$ cat config.mk
export PLATFORM = ihp-sg13g2
export DESIGN_NAME = drr_req_sched_flat
export DESIGN_NICKNAME = d
export VERILOG_FILES = /design/src/rtl/drr_req_sched_if.sv /design/src/rtl/drr_req_sched.sv /design/src/flat_wrapper.sv
export SDC_FILE = /design/constraint.sdc
export NUM_CORES = 1
export LEC_CHECK = 0
export BUFFER_PORTS_ARGS = -buffer_cell sg13g2_buf_2
export CAP_MARGIN = 20
export CORE_MARGIN = 18
export CORE_UTILIZATION = 46
export CTS_CLUSTER_SIZE = 6
export DETAILED_ROUTE_END_ITERATION = 6
export GPL_ROUTABILITY_DRIVEN = 0
export PLACE_DENSITY = 0.84
export SLEW_MARGIN = 20
export SYNTH_ARGS = -nofsm -noshare
export SYNTH_HDL_FRONTEND = slang
export SYNTH_SLANG_ARGS = --single-unit
$ cat constraint.sdc
create_clock -name clk -period 1.96 [get_ports clk]
set_clock_uncertainty 0.05 [all_clocks]
set_input_delay 0 -clock clk [delete_from_list [all_inputs] [get_ports clk]]
set_output_delay 0 -clock clk [all_outputs]
set_load 0.02 [all_outputs]
$ cat src/rtl/drr_req_sched_if.sv
// Bundle of the drr_req_sched requester, snapshot, engine and response signals.
// The slave modport is the scheduler; the master modport is whatever drives it.
interface drr_req_sched_if #(
    parameter int unsigned NUM_REQ             = 4,
    parameter int unsigned CLASS_WIDTH         = 5,
    parameter int unsigned WEIGHT_WIDTH        = 16,
    parameter int unsigned PKT_WIDTH           = 16,
    parameter int unsigned RESULT_WIDTH        = 32,
    parameter int unsigned PIFO_OVERFLOW_WIDTH = 1,
    parameter int unsigned PIFO_ROUND_WIDTH    = 18
) ();
    // Requesters
    logic [NUM_REQ-1:0]              req_valid;
    logic [NUM_REQ-1:0]              req_ready;
    logic [NUM_REQ*CLASS_WIDTH-1:0]  req_class_id;
    logic [NUM_REQ*WEIGHT_WIDTH-1:0] req_class_weight;
    logic [NUM_REQ*PKT_WIDTH-1:0]    req_pkt_len;

    // Dequeued-PIFO snapshot input
    logic                            last_pifo_valid;
    logic [PIFO_OVERFLOW_WIDTH-1:0]  last_pifo_overflow;
    logic [PIFO_ROUND_WIDTH-1:0]     last_pifo_round;

    // Engine request
    logic                            eng_req_valid;
    logic [CLASS_WIDTH-1:0]          eng_req_class_id;
    logic [WEIGHT_WIDTH-1:0]         eng_req_class_weight;
    logic [WEIGHT_WIDTH-1:0]         eng_req_div_quotient;
    logic [WEIGHT_WIDTH-1:0]         eng_req_div_remain;
    logic                            eng_last_pifo_valid;
    logic [PIFO_OVERFLOW_WIDTH-1:0]  eng_last_pifo_overflow;
    logic [PIFO_ROUND_WIDTH-1:0]     eng_last_pifo_round;

    // Engine response and routed response
    logic                            eng_resp_valid;
    logic [RESULT_WIDTH-1:0]         eng_resp_data;
    logic [NUM_REQ-1:0]              resp_valid;
    logic [RESULT_WIDTH-1:0]         resp_data;

    // Status
    logic                            busy;
    logic                            err;

    modport master (
        output req_valid, req_class_id, req_class_weight, req_pkt_len,
        output last_pifo_valid, last_pifo_overflow, last_pifo_round,
        output eng_resp_valid, eng_resp_data,
        input  req_ready,
        input  eng_req_valid, eng_req_class_id, eng_req_class_weight,
        input  eng_req_div_quotient, eng_req_div_remain,
        input  eng_last_pifo_valid, eng_last_pifo_overflow, eng_last_pifo_round,
        input  resp_valid, resp_data, busy, err
    );

    modport slave (
        input  req_valid, req_class_id, req_class_weight, req_pkt_len,
        input  last_pifo_valid, last_pifo_overflow, last_pifo_round,
        input  eng_resp_valid, eng_resp_data,
        output req_ready,
        output eng_req_valid, eng_req_class_id, eng_req_class_weight,
        output eng_req_div_quotient, eng_req_div_remain,
        output eng_last_pifo_valid, eng_last_pifo_overflow, eng_last_pifo_round,
        output resp_valid, resp_data, busy, err
    );
endinterface

$ cat src/rtl/drr_req_sched.sv
// DRR front-end scheduler: round-robin requester arbitration, iterative
// restoring divide of packet length by class weight, single outstanding engine
// request, response routing back to the owning requester, PIFO snapshot.
module drr_req_sched #(
    parameter int unsigned NUM_REQ             = 4,
    parameter int unsigned CLASS_WIDTH         = 5,
    parameter int unsigned WEIGHT_WIDTH        = 16,
    parameter int unsigned PKT_WIDTH           = 16,
    parameter int unsigned RESULT_WIDTH        = 32,
    parameter int unsigned PIFO_OVERFLOW_WIDTH = 1,
    parameter int unsigned PIFO_ROUND_WIDTH    = 18
) (
    input logic            clk,
    input logic            rst,
    drr_req_sched_if.slave io_if
);
    localparam int unsigned IDX_W = (NUM_REQ > 1) ? $clog2(NUM_REQ) : 1;
    localparam int unsigned CNT_W = $clog2(PKT_WIDTH + 1);

    typedef enum logic [1:0] {
        StIdle  = 2'd0,
        StDiv   = 2'd1,
        StIssue = 2'd2,
        StWait  = 2'd3
    } state_e;

    state_e                         r_state;
    state_e                         w_state_nxt;

    logic [IDX_W-1:0]               r_rr_ptr;
    logic [IDX_W-1:0]               r_owner;
    logic [IDX_W-1:0]               w_gnt_idx;
    logic                           w_gnt_any;
    logic [NUM_REQ-1:0]             w_grant;

    logic [CLASS_WIDTH-1:0]         w_sel_class;
    logic [WEIGHT_WIDTH-1:0]        w_sel_weight;
    logic [PKT_WIDTH-1:0]           w_sel_len;

    logic [CLASS_WIDTH-1:0]         r_class;
    logic [WEIGHT_WIDTH-1:0]        r_weight;
    logic                           r_wzero;
    // r_quo holds the dividend and accumulates quotient bits as they shift in
    logic [PKT_WIDTH-1:0]           r_quo;
    logic [WEIGHT_WIDTH-1:0]        r_rem;
    logic [CNT_W-1:0]               r_cnt;

    logic [WEIGHT_WIDTH:0]          w_rem_shift;
    logic [WEIGHT_WIDTH:0]          w_rem_sub;
    logic                           w_q_bit;

    logic                           w_accept;
    logic                           w_ready_en;
    logic                           w_eng_req_valid;

    logic                           r_snap_valid;
    logic [PIFO_OVERFLOW_WIDTH-1:0] r_snap_overflow;
    logic [PIFO_ROUND_WIDTH-1:0]    r_snap_round;

    logic [NUM_REQ-1:0]             r_resp_valid;
    logic [RESULT_WIDTH-1:0]        r_resp_data;
    logic                           r_err;

    // Round-robin grant: first valid requester after rr_ptr, wrapping.
    always_comb begin
        int unsigned idx;
        idx       = 0;
        w_gnt_any = 1'b0;
        w_gnt_idx = '0;
        for (int unsigned k = 1; k <= NUM_REQ; k++) begin
            idx = 32'(r_rr_ptr) + k;
            if (idx >= NUM_REQ) begin
                idx = idx - NUM_REQ;
            end
            if (!w_gnt_any && io_if.req_valid[idx[IDX_W-1:0]]) begin
                w_gnt_any = 1'b1;
                w_gnt_idx = idx[IDX_W-1:0];
            end
        end
        w_grant = w_gnt_any ? (NUM_REQ'(1) << w_gnt_idx) : '0;
    end

    assign w_sel_class  = io_if.req_class_id[w_gnt_idx*CLASS_WIDTH +: CLASS_WIDTH];
    assign w_sel_weight = io_if.req_class_weight[w_gnt_idx*WEIGHT_WIDTH +: WEIGHT_WIDTH];
    assign w_sel_len    = io_if.req_pkt_len[w_gnt_idx*PKT_WIDTH +: PKT_WIDTH];

    // One restoring-division step: shift in next dividend bit, subtract if it fits.
    assign w_rem_shift = {r_rem, r_quo[PKT_WIDTH-1]};
    assign w_rem_sub   = w_rem_shift - {1'b0, r_weight};
    assign w_q_bit     = (w_rem_shift >= {1'b0, r_weight});

    // FSM next-state and control outputs.
    always_comb begin
        w_state_nxt     = r_state;
        w_ready_en      = 1'b0;
        w_eng_req_valid = 1'b0;
        w_accept        = 1'b0;
        case (r_state)
            StIdle: begin
                w_ready_en = ~rst;
                if (w_gnt_any && !rst) begin
                    w_accept    = 1'b1;
                    // Weight 0 has a fixed result, so the divider is skipped
                    w_state_nxt = (w_sel_weight == '0) ? StIssue : StDiv;
                end
            end
            StDiv: begin
                if (r_cnt == CNT_W'(PKT_WIDTH - 1)) begin
                    w_state_nxt = StIssue;
                end
            end
            StIssue: begin
                w_eng_req_valid = 1'b1;
                w_state_nxt     = StWait;
            end
            StWait: begin
                if (io_if.eng_resp_valid) begin
                    w_state_nxt = StIdle;
                end
            end
            default: w_state_nxt = StIdle;
        endcase
    end

    // FSM state register.
    always_ff @(posedge clk) begin
        if (rst) begin
            r_state <= StIdle;
        end else begin
            r_state <= w_state_nxt;
        end
    end

    // Operand latch, owner/pointer update and divider iteration.
    always_ff @(posedge clk) begin
        if (rst) begin
            r_rr_ptr <= IDX_W'(NUM_REQ - 1);
            r_owner  <= '0;
            r_class  <= '0;
            r_weight <= '0;
            r_wzero  <= 1'b0;
            r_quo    <= '0;
            r_rem    <= '0;
            r_cnt    <= '0;
        end else if (w_accept) begin
            r_rr_ptr <= w_gnt_idx;
            r_owner  <= w_gnt_idx;
            r_class  <= w_sel_class;
            r_weight <= w_sel_weight;
            r_wzero  <= (w_sel_weight == '0);
            r_quo    <= w_sel_len;
            r_rem    <= '0;
            r_cnt    <= '0;
        end else if (r_state == StDiv) begin
            r_quo <= (r_quo << 1) | PKT_WIDTH'(w_q_bit);
            r_rem <= w_q_bit ? w_rem_sub[WEIGHT_WIDTH-1:0] : w_rem_shift[WEIGHT_WIDTH-1:0];
            r_cnt <= r_cnt + CNT_W'(1);
        end
    end

    // PIFO snapshot, loaded on any strobe regardless of state.
    always_ff @(posedge clk) begin
        if (rst) begin
            r_snap_valid    <= 1'b0;
            r_snap_overflow <= '0;
            r_snap_round    <= '0;
        end else if (io_if.last_pifo_valid) begin
            r_snap_valid    <= 1'b1;
            r_snap_overflow <= io_if.last_pifo_overflow;
            r_snap_round    <= io_if.last_pifo_round;
        end
    end

    // Route engine responses to the owner; flag responses nobody is waiting for.
    always_ff @(posedge clk) begin
        if (rst) begin
            r_resp_valid <= '0;
            r_resp_data  <= '0;
            r_err        <= 1'b0;
        end else begin
            r_resp_valid <= '0;
            if (io_if.eng_resp_valid) begin
                if (r_state == StWait) begin
                    r_resp_valid <= NUM_REQ'(1) << r_owner;
                    r_resp_data  <= io_if.eng_resp_data;
                end else begin
                    r_err <= 1'b1;
                end
            end
        end
    end

    assign io_if.req_ready              = w_ready_en ? w_grant : '0;
    assign io_if.eng_req_valid          = w_eng_req_valid;
    assign io_if.eng_req_class_id       = r_class;
    assign io_if.eng_req_class_weight   = r_weight;
    assign io_if.eng_req_div_quotient   = r_wzero ? '1 : WEIGHT_WIDTH'(r_quo);
    assign io_if.eng_req_div_remain     = r_rem;
    assign io_if.eng_last_pifo_valid    = r_snap_valid;
    assign io_if.eng_last_pifo_overflow = r_snap_overflow;
    assign io_if.eng_last_pifo_round    = r_snap_round;
    assign io_if.resp_valid             = r_resp_valid;
    assign io_if.resp_data              = r_resp_data;
    assign io_if.busy                   = (r_state != StIdle);
    assign io_if.err                    = r_err;

endmodule

$ cat src/flat_wrapper.sv
// flat-port wrapper written by rule: the top's interface ports become plain ports
module drr_req_sched_flat 
#(
    parameter int unsigned NUM_REQ             = 4,
    parameter int unsigned CLASS_WIDTH         = 5,
    parameter int unsigned WEIGHT_WIDTH        = 16,
    parameter int unsigned PKT_WIDTH           = 16,
    parameter int unsigned RESULT_WIDTH        = 32,
    parameter int unsigned PIFO_OVERFLOW_WIDTH = 1,
    parameter int unsigned PIFO_ROUND_WIDTH    = 18
)
  (clk, rst, io_if_req_valid, io_if_req_class_id, io_if_req_class_weight, io_if_req_pkt_len, io_if_last_pifo_valid, io_if_last_pifo_overflow, io_if_last_pifo_round, io_if_eng_resp_valid, io_if_eng_resp_data, io_if_req_ready, io_if_eng_req_valid, io_if_eng_req_class_id, io_if_eng_req_class_weight, io_if_eng_req_div_quotient, io_if_eng_req_div_remain, io_if_eng_last_pifo_valid, io_if_eng_last_pifo_overflow, io_if_eng_last_pifo_round, io_if_resp_valid, io_if_resp_data, io_if_busy, io_if_err);
  drr_req_sched_if #(.NUM_REQ(NUM_REQ), .CLASS_WIDTH(CLASS_WIDTH), .WEIGHT_WIDTH(WEIGHT_WIDTH), .PKT_WIDTH(PKT_WIDTH), .RESULT_WIDTH(RESULT_WIDTH), .PIFO_OVERFLOW_WIDTH(PIFO_OVERFLOW_WIDTH), .PIFO_ROUND_WIDTH(PIFO_ROUND_WIDTH)) io_if_i ();
  input logic clk;
  input logic rst;
  input wire logic [$bits(io_if_i.req_valid)-1:0] io_if_req_valid;
  input wire logic [$bits(io_if_i.req_class_id)-1:0] io_if_req_class_id;
  input wire logic [$bits(io_if_i.req_class_weight)-1:0] io_if_req_class_weight;
  input wire logic [$bits(io_if_i.req_pkt_len)-1:0] io_if_req_pkt_len;
  input wire logic [$bits(io_if_i.last_pifo_valid)-1:0] io_if_last_pifo_valid;
  input wire logic [$bits(io_if_i.last_pifo_overflow)-1:0] io_if_last_pifo_overflow;
  input wire logic [$bits(io_if_i.last_pifo_round)-1:0] io_if_last_pifo_round;
  input wire logic [$bits(io_if_i.eng_resp_valid)-1:0] io_if_eng_resp_valid;
  input wire logic [$bits(io_if_i.eng_resp_data)-1:0] io_if_eng_resp_data;
  output wire logic [$bits(io_if_i.req_ready)-1:0] io_if_req_ready;
  output wire logic [$bits(io_if_i.eng_req_valid)-1:0] io_if_eng_req_valid;
  output wire logic [$bits(io_if_i.eng_req_class_id)-1:0] io_if_eng_req_class_id;
  output wire logic [$bits(io_if_i.eng_req_class_weight)-1:0] io_if_eng_req_class_weight;
  output wire logic [$bits(io_if_i.eng_req_div_quotient)-1:0] io_if_eng_req_div_quotient;
  output wire logic [$bits(io_if_i.eng_req_div_remain)-1:0] io_if_eng_req_div_remain;
  output wire logic [$bits(io_if_i.eng_last_pifo_valid)-1:0] io_if_eng_last_pifo_valid;
  output wire logic [$bits(io_if_i.eng_last_pifo_overflow)-1:0] io_if_eng_last_pifo_overflow;
  output wire logic [$bits(io_if_i.eng_last_pifo_round)-1:0] io_if_eng_last_pifo_round;
  output wire logic [$bits(io_if_i.resp_valid)-1:0] io_if_resp_valid;
  output wire logic [$bits(io_if_i.resp_data)-1:0] io_if_resp_data;
  output wire logic [$bits(io_if_i.busy)-1:0] io_if_busy;
  output wire logic [$bits(io_if_i.err)-1:0] io_if_err;
  assign io_if_i.req_valid = io_if_req_valid;
  assign io_if_i.req_class_id = io_if_req_class_id;
  assign io_if_i.req_class_weight = io_if_req_class_weight;
  assign io_if_i.req_pkt_len = io_if_req_pkt_len;
  assign io_if_i.last_pifo_valid = io_if_last_pifo_valid;
  assign io_if_i.last_pifo_overflow = io_if_last_pifo_overflow;
  assign io_if_i.last_pifo_round = io_if_last_pifo_round;
  assign io_if_i.eng_resp_valid = io_if_eng_resp_valid;
  assign io_if_i.eng_resp_data = io_if_eng_resp_data;
  assign io_if_req_ready = io_if_i.req_ready;
  assign io_if_eng_req_valid = io_if_i.eng_req_valid;
  assign io_if_eng_req_class_id = io_if_i.eng_req_class_id;
  assign io_if_eng_req_class_weight = io_if_i.eng_req_class_weight;
  assign io_if_eng_req_div_quotient = io_if_i.eng_req_div_quotient;
  assign io_if_eng_req_div_remain = io_if_i.eng_req_div_remain;
  assign io_if_eng_last_pifo_valid = io_if_i.eng_last_pifo_valid;
  assign io_if_eng_last_pifo_overflow = io_if_i.eng_last_pifo_overflow;
  assign io_if_eng_last_pifo_round = io_if_i.eng_last_pifo_round;
  assign io_if_resp_valid = io_if_i.resp_valid;
  assign io_if_resp_data = io_if_i.resp_data;
  assign io_if_busy = io_if_i.busy;
  assign io_if_err = io_if_i.err;
  drr_req_sched #(.NUM_REQ(NUM_REQ), .CLASS_WIDTH(CLASS_WIDTH), .WEIGHT_WIDTH(WEIGHT_WIDTH), .PKT_WIDTH(PKT_WIDTH), .RESULT_WIDTH(RESULT_WIDTH), .PIFO_OVERFLOW_WIDTH(PIFO_OVERFLOW_WIDTH), .PIFO_ROUND_WIDTH(PIFO_ROUND_WIDTH)) u_core (.clk(clk), .rst(rst), .io_if(io_if_i));
endmodule
## Word level (Yosys, flattened, before mapping)

Index checks and enable logic that the tools add are counted.
W data, S select, Z words.

- Logic and storage cells: 103
- Output and inout port bits: 116
- Register bits after elaboration: 122
- Bits of input ports: 207

- Shift-type cells: 5
- Bitwise operators: 4
- Reduce and logical (&&, ||, !) cells: 17
- Equal/unequal tests: 7
- Multipliers: 1
- $lt $le $gt $ge: 9
- Mux-type cells: 35
- Add/sub/neg operators: 10

Operator list:

| cell | number |
|---|---|
| $shiftx A64 B7 Y16 | 2 |
| $mux W16 | 4 |
| $mux W2 | 12 |
| $shiftx A20 B6 Y5 | 1 |
| $ge A17 B16 Y1 | 1 |
| $logic_not A16 Y1 | 1 |
| $or A16 B1 Y16 | 1 |
| $sub A16 B16 Y16 | 1 |
| $lt A2 B3 Y1 const B | 4 |
| $mux W1 | 12 |
| $ge A3 B3 Y1 const B | 3 |
| $bmux W1 S2 | 4 |
| $mux W4 | 2 |
| $pmux W2 S4 | 1 |
| $shl A1 B2 Y4 const A | 2 |
| $sub A2 B1 Y2 const B | 4 |
| $add A2 B2 Y3 const B | 2 |
| $add A5 B1 Y5 const B | 1 |
| $eq A5 B4 Y1 const B | 1 |
| $mul A2 B3 Y5 const B | 1 |
| $add A2 B3 Y4 const B | 1 |
| $eq A2 B2 Y1 const B | 2 |
| $ge A4 B3 Y1 const B | 1 |
| $logic_and A1 B1 Y1 | 4 |
| other kinds (12) | 20 |

## Longest topological paths before layout

Gate-level depths: netlist of run 1.

- Depth in word-level cells: 20
- Mapped depth: 13
- Gate-level depth less buffers: 10

## Worst setup path after synthesis of run 1

OpenSTA, ideal clock, no wires.

- Kind: reg2reg
- Start: register u_core.r_rr_ptr[1]
- End: register u_core.r_state[1]
- Arrival time: 1.897 ns
- Required time: 1.771 ns
- Slack: -0.126 ns
- Setup time: 0.139 ns
- Stages on the path, launching flop included: 12
- Period minus slack after synthesis: 2.086 ns
- Path buffers: 2
- Path through: dfrbpq_1 > inv_1 > nand2_1 > a21oi_1 > o21ai_1 > buf_1 > buf_1 > mux4_1 > nor4_1 > nand4_1 > or3_1 > a221oi_1

- Word-level cells in the longest chain between the ends: 20
- Elaborated cells on any way between the ends: 46
- Classes of those cells: add/sub (8); order compare (4); eq/ne (1); shift (1); mux (23); reduce/logical (9)

Ends and longest elaborated chain:

| item | RTL line | source |
|---|---|---|
| start: declaration | drr_req_sched.sv:30 | `logic [IDX_W-1:0] r_rr_ptr;` |
| start signal: assignment | drr_req_sched.sv:137 | `r_rr_ptr <= IDX_W'(NUM_REQ - 1);` |
| start signal: assignment | drr_req_sched.sv:146 | `r_rr_ptr <= w_gnt_idx;` |
| $add A2 B1 Y3 | drr_req_sched.sv:71 | `idx = 32'(r_rr_ptr) + k;` |
| $ge A3 B3 Y1 / $sub A2 B1 Y2 (equally long branches) | drr_req_sched.sv:72, drr_req_sched.sv:73 |  |
| $mux W2 | drr_req_sched.sv:72 | `if (idx >= NUM_REQ) begin` |
| $bmux W1 S2 | drr_req_sched.sv:75 | `if (!w_gnt_any && io_if.req_valid[idx[IDX_W-1:0]]) begin` |
| $mux W1 (implied by the code) | drr_req_sched.sv:75 |  |
| $mux W1 | drr_req_sched.sv:75 |  |
| $logic_not A1 Y1 | drr_req_sched.sv:75 |  |
| $logic_and A1 B1 Y1 | drr_req_sched.sv:75 |  |
| (+4 left out) | n/a |  |
| $logic_not A1 Y1 | drr_req_sched.sv:75 |  |
| $logic_and A1 B1 Y1 | drr_req_sched.sv:75 |  |
| $mux W2 | drr_req_sched.sv:75 |  |
| $shiftx A64 B7 Y16 | drr_req_sched.sv:84 | `assign w_sel_weight = io_if.req_class_weight[w_gnt_idx*WEIGHT_WIDTH +: WEIGHT_WIDTH];` |
| $logic_not A16 Y1 | drr_req_sched.sv:104 | `w_state_nxt = (w_sel_weight == '0) ? StIssue : StDiv;` |
| $mux W2 | drr_req_sched.sv:104 |  |
| $mux W2 | drr_req_sched.sv:101 | `if (w_gnt_any && !rst) begin` |
| $pmux W2 S4 | drr_req_sched.sv:98 | `case (r_state)` |
| end signal: assignment | drr_req_sched.sv:128 | `r_state <= StIdle;` |
| end signal: assignment | drr_req_sched.sv:130 | `r_state <= w_state_nxt;` |
| end: declaration | drr_req_sched.sv:27 | `state_e r_state;` |

Several ways; a longest one is shown, not always the timed one. The select of a mux whose other input is x is not followed.
A chain may end at the register's enable or synchronous reset.

## Final worst setup path of run 1

Ends and elaborated chain as after synthesis.

==> summary.md, run 1 <==
| Metric | Value |
|---|---|
| Critical path type | `flop to flop` |
| Slew HR | `0.847` |
| DPL Wire Length | `30900 um` |
| Core Region | `0.0280 sq mm` |
| Final Setup Violations | `3` |
| Final Util | `0.786` |
| IO Pins | `323` |
| Status | `finished with violations` |
| DRC Markers | `0` |
| Share of cells above drive strength 1 | `0.287` |
| Clock buffer depth | `3` |
| Total CTS buffers | `49` |
| Die Ht | `205 um` |
| Total gr overflow | `0` |
| RSZ-0062 raised after global routing | `true` |
| Syn. warnings | `1` |
| Finished Layout Cells | `around 1500` |
| Initial core utilization | `0.469` |
| Switching Share | `0.246` |
| Largest area contributor in the netlist | `dfrbpq_1` |
| CP Capture Type | `flop` |
| Initial DRC Count | `954` |
| Top cell type's share of synthesized area | `0.455` |
| Worst-margin pin slew | `0.384 ns` |
| Fin crit period | `2.19 ns` |
| Register area share after synthesis | `0.455` |
| Setup TNS | `-0.259 ns` |
| Chip Width | `a little over 200 um` |
| Final hold violations | `0` |
| Post-DR wirelength/cell | `approximately 34 um` |
| CP required | `2.11 ns` |
| Clock share of power | `0.350` |
| Metal4 wire len | `7810 um` |
| Failing checks | `max-fanout violations, negative setup slack` |
| Pleak | `601 nW` |
| Synthesized flop and latch total | `approximately 120` |
| Nets | `1724` |
| Worst R2R Start | `u_core.r_rr_ptr[1]` |
| Mean Syn Cell Area | `16.8 sq um` |
| Fmax | `456 MHz` |
| Gate power share | `0.267` |
| P_sw | `0.00242 W` |
| Clk slew on worst S/H paths | `0.03 ns` |
| H-tree Lvls | `5` |
| I/O Buffers | `between 300 and 400` |
| RR Endpoint | `u_core.r_state[1]` |
| Metal3 Routed Length | `17300 um` |
| Final ANT Viol Nets | `0` |
| Inserted Diodes | `0` |
| Internal | `0.00742 W` |
| Area contributors post-synth | `dfrbpq_1 46%, mux4_1 11%, nand2_1 7.3%` |
| Vias | `around 9500` |
| First-pass GRT wire length | `71500 um` |
| Initial antenna violation count | `0` |
| Max-fanout violation count | `1` |
| Count of different cell masters after synthesis | `36` |
| TritonRoute pass-1 iters | `5` |
| Pwr dens | `approximately 450 mW/mm^2` |
| Largest net degree at the start of global routing | `17` |
| DRT Metal2 WL | `between 20000 and 30000 um` |
| Synthesized area | `approximately 0.013 sq mm` |
| Final Max Tran Viols | `0` |
| DP Worst Slack | `0.0325 ns` |
| Cells after Synth | `780` |
| Detailed-route vias per instance | `6.24` |
| Later-pin clock latency in the skew report | `0.37 ns` |
| CP arrival | `2.34 ns` |
| WL final | `51900 um` |
| Fin crit share | `1.12` |
| Final setup margin | `-0.231 ns` |
| Placed Cells | `1264` |
| CTS Sinks | `122` |
| CTS tree | `done` |
| R2R setup slack | `-0.23 ns` |
| Die Area | `0.0420 sq mm` |
| Max cap viols | `0` |
| GRT Total Usage | `0.155` |
| R2R depth | `11` |
| Count leader, synth | `nand2_1` |
| Number of cell rows | `44` |
| P&R area growth vs syn | `67.7%` |
| Dominant synthesized flop cell | `dfrbpq_1` |
| Top post-synthesis cells by count | `133 x nand2_1, 122 x dfrbpq_1, 86 x a21oi_1` |
| Reg power frac | `0.384` |
| Worst Path Max Fanout | `6` |
| Root buffer cell | `buf_8` |
| CP startpoint | `u_core.r_rr_ptr[1]` |
| TAP cells | `0` |
| Hold Crit Class | `primary input to flop` |
| Worst vdd ir | `23.6 mV` |
| Vias in the first global route | `9000` |
| Setup crit end | `u_core.r_state[1]` |
| Startpoint types | `flop` |
-- kinds of logic after synthesis --
| logic type | synth area share |
|---|---|
| muxes | 0.109 |
| AOI/OAI and AO/OA | 0.141 |
| other | 0.000553 |
| xor gates and xnor gates | 0.0354 |
| DFF | 0.455 |
| and+or+nand+nor | 0.207 |
| buffers and inverters | 0.0528 |
-- routing by layer --
layer	up-vias	part of all wire	GRT usage
Metal5	-	0.00027	0
Metal4	6	0.15	0.0502
Metal3	774	0.33	0.183
Metal2	4482	0.52	0.421
Metal1	4224	-	-
-- timing repair --
item                                    CTS  global route
setup buffers                             0            27
hold endpoints to repair                 93             0
resized for setup                         1            31
hold buffers                            175             0
endpoints found under the setup margin    1            39
pin swaps                                 0            28
-- critical path, cell delays in order, from the launching register on --
cell	delay (ns)
dfrbpq_2	0.22
inv_4	0.04
nand2_2	0.04
a21oi_2	0.06
o21ai_1	0.19
buf_8	0.14
buf_1	0.15
mux4_1	0.32
nor4_2	0.19
nand4_1	0.22
or3_1	0.21
a221oi_1	0.21
-- registers in the layout (all words and copies together), names as in the netlist, 4 cells and up --
name	cells
u_core.io_if.eng_req_class_id	5
u_core.r_cnt	5
u_core.io_if.resp_valid	4
u_core.io_if.eng_req_class_weight	16
u_core.io_if.eng_req_div_remain	16
u_core.io_if.resp_data	32
u_core.io_if.eng_last_pifo_round	18
u_core.r_quo	16
-- per-stage QoR --
| stage | hold WS (ns) | total power, W | area (sq um) |
|---|---|---|---|
| finish | 0.0327 | 0.00984 | 22000 |
| global route | 0.0134 | 0.0101 | 22000 |
| CTS | 0.00692 | 0.00951 | 21600 |
| detailed placement | 0.123 | 0.00583 | 17200 |
| global placement | 0.122 | 0.00578 | 17200 |
| floorplan | 0.0558 | 0.00518 | 14000 |
-- how the worst min path moves through the flow --
| stage | cells after the start | end | start |
|---|---|---|---|
| floorplan | 2 | u_core.io_if.resp_data[0] | io_if_eng_resp_data[0] |
| global placement | 3 | u_core.io_if.resp_data[6] | io_if_eng_resp_data[6] |
| detailed placement | 3 | u_core.io_if.resp_data[7] | io_if_eng_resp_data[7] |
| CTS | 3 | u_core.io_if.eng_req_class_weight[15] | io_if_req_class_weight[63] |
| global route | 3 | u_core.io_if.eng_req_class_weight[15] | io_if_req_class_weight[31] |
| finish | 4 | u_core.r_quo[1] | io_if_req_pkt_len[33] |
-- area by class of cell --
type                       instances  area [sq um]
clock buffer                      49          1500
clock inverter                     6          32.7
fill                            1035          5990
inverter                          19           112
multi-input combinational        572          6590
sequential                       122          5990
tie                              122           885
timing repair buffer             631          6920
-- layout by cell type (no fill, tap or decap), types with 22 or more instances in the layout --
cell type      count
buf_2            331
mux4_1            37
buf_1            118
nor2_1            22
o21ai_1           53
inv_1             22
buf_8             37
nand2b_1          51
a21oi_1           83
dfrbpq_1         116
dlygate4sd3_1    175
nand2_1          131
tiehi            122
-- power groups by stage --
stage                     Combinational (W)  Clock, W  Sequential (W)
after global routing                0.00277   0.00357         0.00379
after CTS                           0.00234   0.00341         0.00376
after detailed placement            0.00205         0         0.00378
after global placement              0.00201         0         0.00377
final                               0.00262   0.00344         0.00377
after floorplan                     0.00135         0         0.00383
No activity file was read; power rests on OpenSTA's default activity.
==> inputs of run 2 (changes only) <==
--- a/config.mk
+++ b/config.mk
@@ -5,15 +5,14 @@
 export SDC_FILE = /design/constraint.sdc
 export NUM_CORES = 1
 export LEC_CHECK = 0
+export ABC_AREA = 1
 export BUFFER_PORTS_ARGS = -buffer_cell sg13g2_buf_2
 export CAP_MARGIN = 20
 export CORE_MARGIN = 18
-export CORE_UTILIZATION = 46
+export CORE_UTILIZATION = 45
 export CTS_CLUSTER_SIZE = 6
 export DETAILED_ROUTE_END_ITERATION = 6
-export GPL_ROUTABILITY_DRIVEN = 0
-export PLACE_DENSITY = 0.84
-export SLEW_MARGIN = 20
+export PLACE_DENSITY = 0.83
 export SYNTH_ARGS = -nofsm -noshare
 export SYNTH_HDL_FRONTEND = slang
 export SYNTH_SLANG_ARGS = --single-unit
==> summary.md, run 2 <==
| Metric | Value |
|---|---|
| Total CTS buffers | `49 (unchanged)` |
| Cell count along the critical path | `20 (+9)` |
| Core Region | `0.0279 sq mm (-0.28%)` |
| Status | `finished with violations` |
| Fin crit period | `2.45 ns (+0.263 ns)` |
| Dominant synthesized flop cell | `dfrbpq_1` |
| Final ANT Viol Nets | `0 (unchanged)` |
| R2R setup slack | `-0.49 ns (-0.26 ns)` |
| Count leader, synth | `nand2_1` |
| Cells after Synth | `905 (+16%)` |
| HP Start | `io_if_req_class_weight[2]` |
| Final Setup Violations | `23 (+20)` |
| RSZ-0062 raised after global routing | `true` |
| Final hold slack | `0.0595 ns (+0.0267 ns)` |
| Critical Path Max Stage Delay | `0.21 ns (-0.11 ns)` |
| Crit path max-delay cell type | `dfrbpq_2` |
| CP Capture Type | `flop` |
| Mean Syn Cell Area | `14.1 sq um (-16%)` |
| DRC Markers | `0 (unchanged)` |
| Initial DRC Count | `1116 (+17%)` |
| Later-pin clock latency in the skew report | `0.37 ns (about the same)` |
| Final Wtd Congestion | `0.625` |
| Largest net degree at the start of global routing | `17 (unchanged)` |
| RR Endpoint | `u_core.r_state[1]` |
| Die Area | `0.0417 sq mm (-0.72%)` |
| Placed Cells | `1409 (+11%)` |
| Number of cell rows | `44 (unchanged)` |
| WHS Path Cells | `6 (+2)` |
| GRT Total Usage | `0.163 (+0.00827)` |
| IO Pins | `323 (unchanged)` |
| Critical Path, Cell by Cell | `buf_8 -> nand2_2 -> o21ai_1 -> nand2_2 -> buf_1 -> a22oi_1 -> nand2b_1 -> nor2_2 -> nor2_2 -> buf_8 -> buf_8 -> nand2_2 -> o21ai_1 -> a221oi_1 -> nand3_1 -> nor2_2 -> nand3_1 -> nand2_2 -> nand3b_1 -> a21oi_1` |
| Top post-synthesis cells by count | `147 x nand2_1, 122 x dfrbpq_1, 112 x inv_1` |
| DPL Wire Length | `29600 um (-4.4%)` |
| Max-fanout violation count | `1 (unchanged)` |
| Pwr dens | `650 mW/mm^2 (+45%)` |
| Vias in the first global route | `9857 (+9.5%)` |
| Final setup margin | `-0.494 ns (-0.263 ns)` |
| P&R area growth vs syn | `77.3%` |
| R2R depth | `20 (+9)` |
| Initial core utilization | `0.456 (-0.0129)` |
| Share of cells above drive strength 1 | `0.277 (-0.0101)` |
| Final hold violations | `0 (unchanged)` |
| Clk slew on worst S/H paths | `0.02 ns (about the same)` |
| Pleak | `592 nW (-1.6%)` |
| Hold Crit Class | `primary input to flop` |
| CTS Sinks | `122 (unchanged)` |
| Max cap viols | `0 (unchanged)` |
| CP required | `2.15 ns (+0.04 ns)` |
| Commonest non-fill, non-tap cell in the layout | `buf_2` |
| Top cell type's share of synthesized area | `0.469 (+0.0142)` |
| Commonest non-fill, non-tap cells in the layout | `336 x buf_2, 208 x dlygate4sd3_1, 134 x nand2_1` |
| Total gr overflow | `0 (unchanged)` |
| Post-DR wirelength/cell | `32.3 um (-5.4%)` |
| Worst path buffer plus inverter count | `4 (+1)` |
| Setup TNS | `-4.25 ns (-3.99 ns)` |
| Largest register FFs | `32 (unchanged)` |
| Inserted Diodes | `0 (unchanged)` |
| CTS tree | `done` |
| Count of different cell masters after synthesis | `32 (-11%)` |
| TritonRoute pass-1 iters | `5 (unchanged)` |
| Cell family with most CP delay | `simple AND/OR/NAND/NOR gates` |
| Vias | `10495 (+11%)` |
| Fmax | `408 MHz (-11%)` |
| Slew HR | `0.868 (+0.0214)` |
| Worst-margin pin slew | `0.330 ns (-0.0537 ns)` |
| Final Max Tran Viols | `0 (unchanged)` |
| Nets | `1909 (+11%)` |
| I/O Buffers | `322 (unchanged)` |
| Worst R2R Start | `u_core.r_rr_ptr[0]` |
| Critical path type | `flop to flop` |
| Failing checks | `max-fanout violations, negative setup slack` |
| Chip Width | `204 um (-0.36%)` |
| Clock buffer depth | `3 (unchanged)` |
| Worst vdd ir | `22.0 mV (-6.6%)` |
| First-pass GRT wire length | `75500 um (+5.7%)` |
| Startpoint types | `flop` |
| CP arrival | `2.64 ns (+0.30 ns)` |
| Area contributors post-synth | `dfrbpq_1 47%, nand2_1 8.4%, a21oi_1 6.9%` |
| Final Util | `0.808 (+0.0220)` |
| Syn. warnings | `1 (unchanged)` |
| Synthesized area | `0.0127 sq mm (-3.0%)` |
| Detailed-route vias per instance | `6.15 (-1.4%)` |
| Root buffer cell | `buf_8` |
| Initial antenna violation count | `0 (unchanged)` |
| Fin crit share | `1.25 (+0.134)` |
| H-tree Lvls | `5 (unchanged)` |
| Largest area contributor in the netlist | `dfrbpq_1` |
| DP Worst Slack | `-0.125 ns (-0.157 ns)` |
| TAP cells | `0 (unchanged)` |
| Synthesized flop and latch total | `122 (unchanged)` |
| Top cell by count, worst path | `nand2_2` |
| Finished Layout Cells | `1706 (+12%)` |
| WL final | `55000 um (+6.1%)` |
| Die Ht | `204 um (-0.36%)` |
| Register area share after synthesis | `0.469 (+0.0142)` |
| Hold EP | `u_core.io_if.eng_req_class_weight[2]` |
| Worst Path Max Fanout | `6 (unchanged)` |
[run 2: cell type report]
cell class / instances / area [sq um]
timing repair buffer: 678 / 7820
sequential: 122 / 5980
multi-input combinational: 610 / 5680
fill: 969 / 5360
clock buffer: 49 / 1500
tie: 122 / 885
inverter: 119 / 673
clock inverter: 6 / 32.7
[run 2: worst max-delay path by stage]
stage,start,end,slack [ns]
6_report,u_core.r_rr_ptr[0],u_core.r_state[1],-0.49
5_1_grt,u_core.r_rr_ptr[0],u_core.r_state[1],-0.59
4_1_cts,u_core.r_rr_ptr[0],u_core.r_state[1],-0.06
3_5_place_dp,u_core.r_rr_ptr[0],u_core.r_state[1],-0.12
3_3_place_gp,u_core.r_rr_ptr[0],u_core.r_quo[7],-0.009
2_1_floorplan,u_core.r_rr_ptr[0],u_core.r_state[1],0.07
[run 2: metal layers]
layer   track usage  part of all wire  vias to the layer above  wire length (um)
Metal5            0           0.00075                        -                41
Metal4       0.0831              0.20                       22             11200
Metal3        0.185              0.32                     1058             17500
Metal2        0.423              0.48                     4819             26300
Metal1            -                 -                     4596                 -
[run 2: metrics by stage]
| step | instance area, sq um | total power [W] |
|---|---|---|
| 4_1_cts | 22100 | 0.0131 |
| 3_3_place_gp | 17000 | 0.00899 |
| 2_1_floorplan | 13600 | 0.00745 |
| 5_1_grt | 22600 | 0.0152 |
| 3_5_place_dp | 17000 | 0.00913 |
| 6_report | 22600 | 0.0147 |
[run 2: worst reg2reg max path: stages, from the launching register on]
cell,delay [ns]
dfrbpq_2,0.21
buf_8,0.09
nand2_2,0.03
o21ai_1,0.10
nand2_2,0.08
buf_1,0.09
a22oi_1,0.09
nand2b_1,0.13
nor2_2,0.17
nor2_2,0.14
buf_8,0.10
buf_8,0.08
nand2_2,0.03
o21ai_1,0.09
a221oi_1,0.20
nand3_1,0.16
nor2_2,0.07
nand3_1,0.16
nand2_2,0.08
nand3b_1,0.11
a21oi_1,0.08
[run 2: logic make-up (layout without fill, tap and decap cells)]
kind of cell    after synthesis  in the layout  share of synthesized area
flops                       122            122                      0.469
other cells                   1            122                   0.000570
xor+xnor                     21             21                     0.0239
simple gates                332            332                      0.213
buf+inv                     172            852                     0.0943
compound gates              257            257                      0.198
[run 2: repair_timing]
item	CTS	global route
hold buffers	209	0
endpoints found under the hold margin	95	0
setup buffers	9	25
endpoints found under the setup margin	23	56
pin swaps	9	30
gates cloned	0	0
gates resized for setup	20	61
[run 2: where the power goes]
| group | switching, W | internal (W) | total (W) |
|---|---|---|---|
| clock network | 0.00101 | 0.00242 | 0.00343 |
| logic | 0.00402 | 0.00298 | 0.00700 |
| registers | 0.000263 | 0.00398 | 0.00425 |
==> inputs of run 3 (changes only) <==
--- a/config.mk
+++ b/config.mk
@@ -7,12 +7,12 @@
 export LEC_CHECK = 0
 export ABC_AREA = 1
 export BUFFER_PORTS_ARGS = -buffer_cell sg13g2_buf_2
-export CAP_MARGIN = 20
 export CORE_MARGIN = 18
-export CORE_UTILIZATION = 45
+export CORE_UTILIZATION = 46
+export CTS_BUF_LIST = sg13g2_buf_4
 export CTS_CLUSTER_SIZE = 6
 export DETAILED_ROUTE_END_ITERATION = 6
-export PLACE_DENSITY = 0.83
+export PLACE_DENSITY = 0.84
 export SYNTH_ARGS = -nofsm -noshare
 export SYNTH_HDL_FRONTEND = slang
 export SYNTH_SLANG_ARGS = --single-unit
==> summary.md, run 3 (synthesized netlist as in run 2, its figures left out) <==
| Metric | Value |
|---|---|
| Vias in the first global route | `9860 (+0.030%)` |
| Hold Crit Class | `primary input to flop` |
| Failing checks | `max-fanout violations, negative setup slack` |
| Die Area | `0.0410 sq mm (-1.8%)` |
| CTS Sinks | `122 (unchanged)` |
| CP arrival | `2.71 ns (+0.07 ns)` |
| Clock share of power | `0.128 (-0.106)` |
| Critical Path Max Stage Delay | `0.25 ns (+0.04 ns)` |
| Largest net degree at the start of global routing | `17 (unchanged)` |
| Clk slew on worst S/H paths | `0.04 ns (+0.02 ns)` |
| Grt Metal4 use | `0.0739 (-0.00920)` |
| Critical Path, Cell by Cell | `buf_8 -> o21ai_1 -> a21oi_2 -> inv_2 -> nand2b_1 -> nand3_1 -> nand2_2 -> nand2_2 -> buf_8 -> o21ai_1 -> a221oi_1 -> nand3_1 -> nor2_2 -> nand3_1 -> buf_1 -> o21ai_1` |
| Nets | `1922 (+0.68%)` |
| I/O Buffers | `322 (unchanged)` |
| Pleak | `541 nW (-8.6%)` |
| Number of cell rows | `43 (-2.3%)` |
| Total CTS buffers | `49 (unchanged)` |
| Final setup margin | `-0.549 ns (-0.0555 ns)` |
| Max-fanout violation count | `1 (unchanged)` |
| WL final | `56700 um (+3.1%)` |
| Critical path type | `flop to flop` |
| P&R area growth vs syn | `72.7%` |
| Final hold violations | `0 (unchanged)` |
| Worst Path Max Fanout | `8 (+2)` |
| Crit path max-delay cell type | `o21ai_1` |
| Internal | `0.00801 W (-15%)` |
| Startpoint types | `flop` |
| Initial core utilization | `0.472 (+0.0160)` |
| DRC Markers | `0 (unchanged)` |
| HP Start | `io_if_req_class_weight[39]` |
| Root buffer cell | `buf_4` |
| H-tree Lvls | `5 (unchanged)` |
| Worst R2R Start | `u_core.r_rr_ptr[0]` |
| CTS tree | `done` |
| Total gr overflow | `0 (unchanged)` |
| P_sw | `0.00516 W (-2.4%)` |
| CP startpoint | `u_core.r_rr_ptr[0]` |
| First-pass GRT wire length | `76600 um (+1.4%)` |
| Final ANT Viol Nets | `0 (unchanged)` |
| Final Max Tran Viols | `0 (unchanged)` |
| Final Util | `0.815 (+0.00664)` |
| Worst path buffer plus inverter count | `4 (unchanged)` |
| Worst-margin pin slew | `0.331 ns (+0.00119 ns)` |
| Detailed-route vias per instance | `6.26 (+1.7%)` |
| Gate power share | `0.550 (+0.073)` |
| Max cap viols | `0 (unchanged)` |
| Clock buffer depth | `3 (unchanged)` |
| Inserted Diodes | `0 (unchanged)` |
| Final Wtd Congestion | `0.624 (-0.24%)` |
| Die Ht | `202 um (-0.90%)` |
| Slew HR | `0.868 (about the same)` |
| DP Worst Slack | `-0.114 ns (+0.0103 ns)` |
| CP Capture Type | `flop` |
| Status | `finished with violations` |
| DPL Wire Length | `29600 um (+0.20%)` |
| CP required | `2.16 ns (about the same)` |
| Metal2 GRT Util | `0.452 (+0.0287)` |
| Initial antenna violation count | `0 (unchanged)` |
| Later-pin clock latency in the skew report | `0.39 ns (+0.02 ns)` |
| TritonRoute pass-1 iters | `5 (unchanged)` |
| Reg power frac | `0.322 (+0.033)` |
| IO Pins | `323 (unchanged)` |
| Vias | `10757 (+2.5%)` |
| Worst vdd ir | `26.9 mV (+22%)` |
| Top Usage Layer GRT | `Metal2` |
| Cell family with most CP delay | `simple AND/OR/NAND/NOR gates` |
| Share of cells above drive strength 1 | `0.296 (+0.0188)` |
| GRT Total Usage | `0.168 (+0.00481)` |
| Commonest non-fill, non-tap cell in the layout | `buf_2` |
| TAP cells | `0 (unchanged)` |
| Chip Width | `202 um (-0.90%)` |
| Metal3 Use GR | `0.188 (+0.00217)` |
| Fmax | `399 MHz (-2.2%)` |
| Pwr dens | `599 mW/mm^2 (-7.9%)` |
| Initial DRC Count | `1278 (+15%)` |
| Post-DR wirelength/cell | `33.0 um (+2.3%)` |
| Switching Share | `0.392 (+0.0315)` |
| RSZ-0062 raised after global routing | `true` |
| Final Setup Violations | `61 (+170%)` |
| Total power | `0.0132 W (-10%)` |
| Core Region | `0.0270 sq mm (-3.4%)` |
| Commonest non-fill, non-tap cells in the layout | `348 x buf_2, 208 x dlygate4sd3_1, 122 x tiehi` |
| Fin crit share | `1.28 (+0.0283)` |
| Largest register FFs | `32 (unchanged)` |
| Fin crit period | `2.51 ns (+0.0555 ns)` |
[run 3: cell types whose count changed in the layout (fill, tap and decap cells not counted), sizes merged]
cell / previous run / this run
buf: 519 / 532
[run 3: worst register-to-register path: cells and delay by family, from the launching register on]
family	cells	stage delay, ns
compound gates	5	0.83
buf+inv	4	0.39
flops	1	0.20
simple gates	7	0.90
[run 3: stage by stage]
| step | hold WS, ns | instances | TNS [ns] | cell area, sq um |
|---|---|---|---|---|
| final | 0.0457 | 1719 | -8.83 | 22000 |
| after global routing | 0.00963 | 1719 | -14.43 | 22000 |
| after CTS | 0.00339 | 1690 | -0.263 | 21300 |
| after detailed placement | 0.117 | 1413 | -0.916 | 16900 |
| after global placement | 0.113 | 1413 | -0.0205 | 16900 |
| after floorplan | 0.0491 | 1026 | 0 | 13600 |
[run 3: area by class of cell]
cell class,instances,area (sq um)
Tie cell,122,885
Fill cell,955,5000
Timing Repair Buffer,691,7940
Inverter,119,689
Sequential cell,122,5980
Multi-Input combinational cell,610,5760
Clock buffer,49,711
Clock inverter,6,32.7
[run 3: power by group through the flow]
stage | clock network [W] | logic [W] | registers, W
floorplan | 0 | 0.00315 | 0.00430
global placement | 0 | 0.00467 | 0.00422
detailed placement | 0 | 0.00482 | 0.00424
CTS | 0.00164 | 0.00537 | 0.00420
global route | 0.00181 | 0.00763 | 0.00428
finish | 0.00168 | 0.00724 | 0.00424
[run 3: worst paths after layout]
kind	to	depth (start not counted)	slack, ns
worst max-delay path	u_core.r_wzero	16	-0.55
worst min-delay path	u_core.io_if.eng_req_class_weight[7]	7	0.05
worst max register to register	u_core.r_wzero	16	-0.55
worst min register to register	u_core.io_if.err	2	0.24
[run 3: layer usage]
layer | vias to the layer above | part of all wire | wire (um)
Metal5 | - | 0.0026 | 149
Metal4 | 29 | 0.22 | 12200
Metal3 | 1181 | 0.31 | 17700
Metal2 | 4925 | 0.47 | 26600
Metal1 | 4622 | - | -
[run 3: repair_timing]
item | CTS | global route
endpoints found under the hold margin | 95 | 0
hold buffers | 209 | 0
resized for setup | 18 | 109
pin swaps | 8 | 39
setup buffers | 13 | 48
endpoints found under the setup margin | 33 | 59
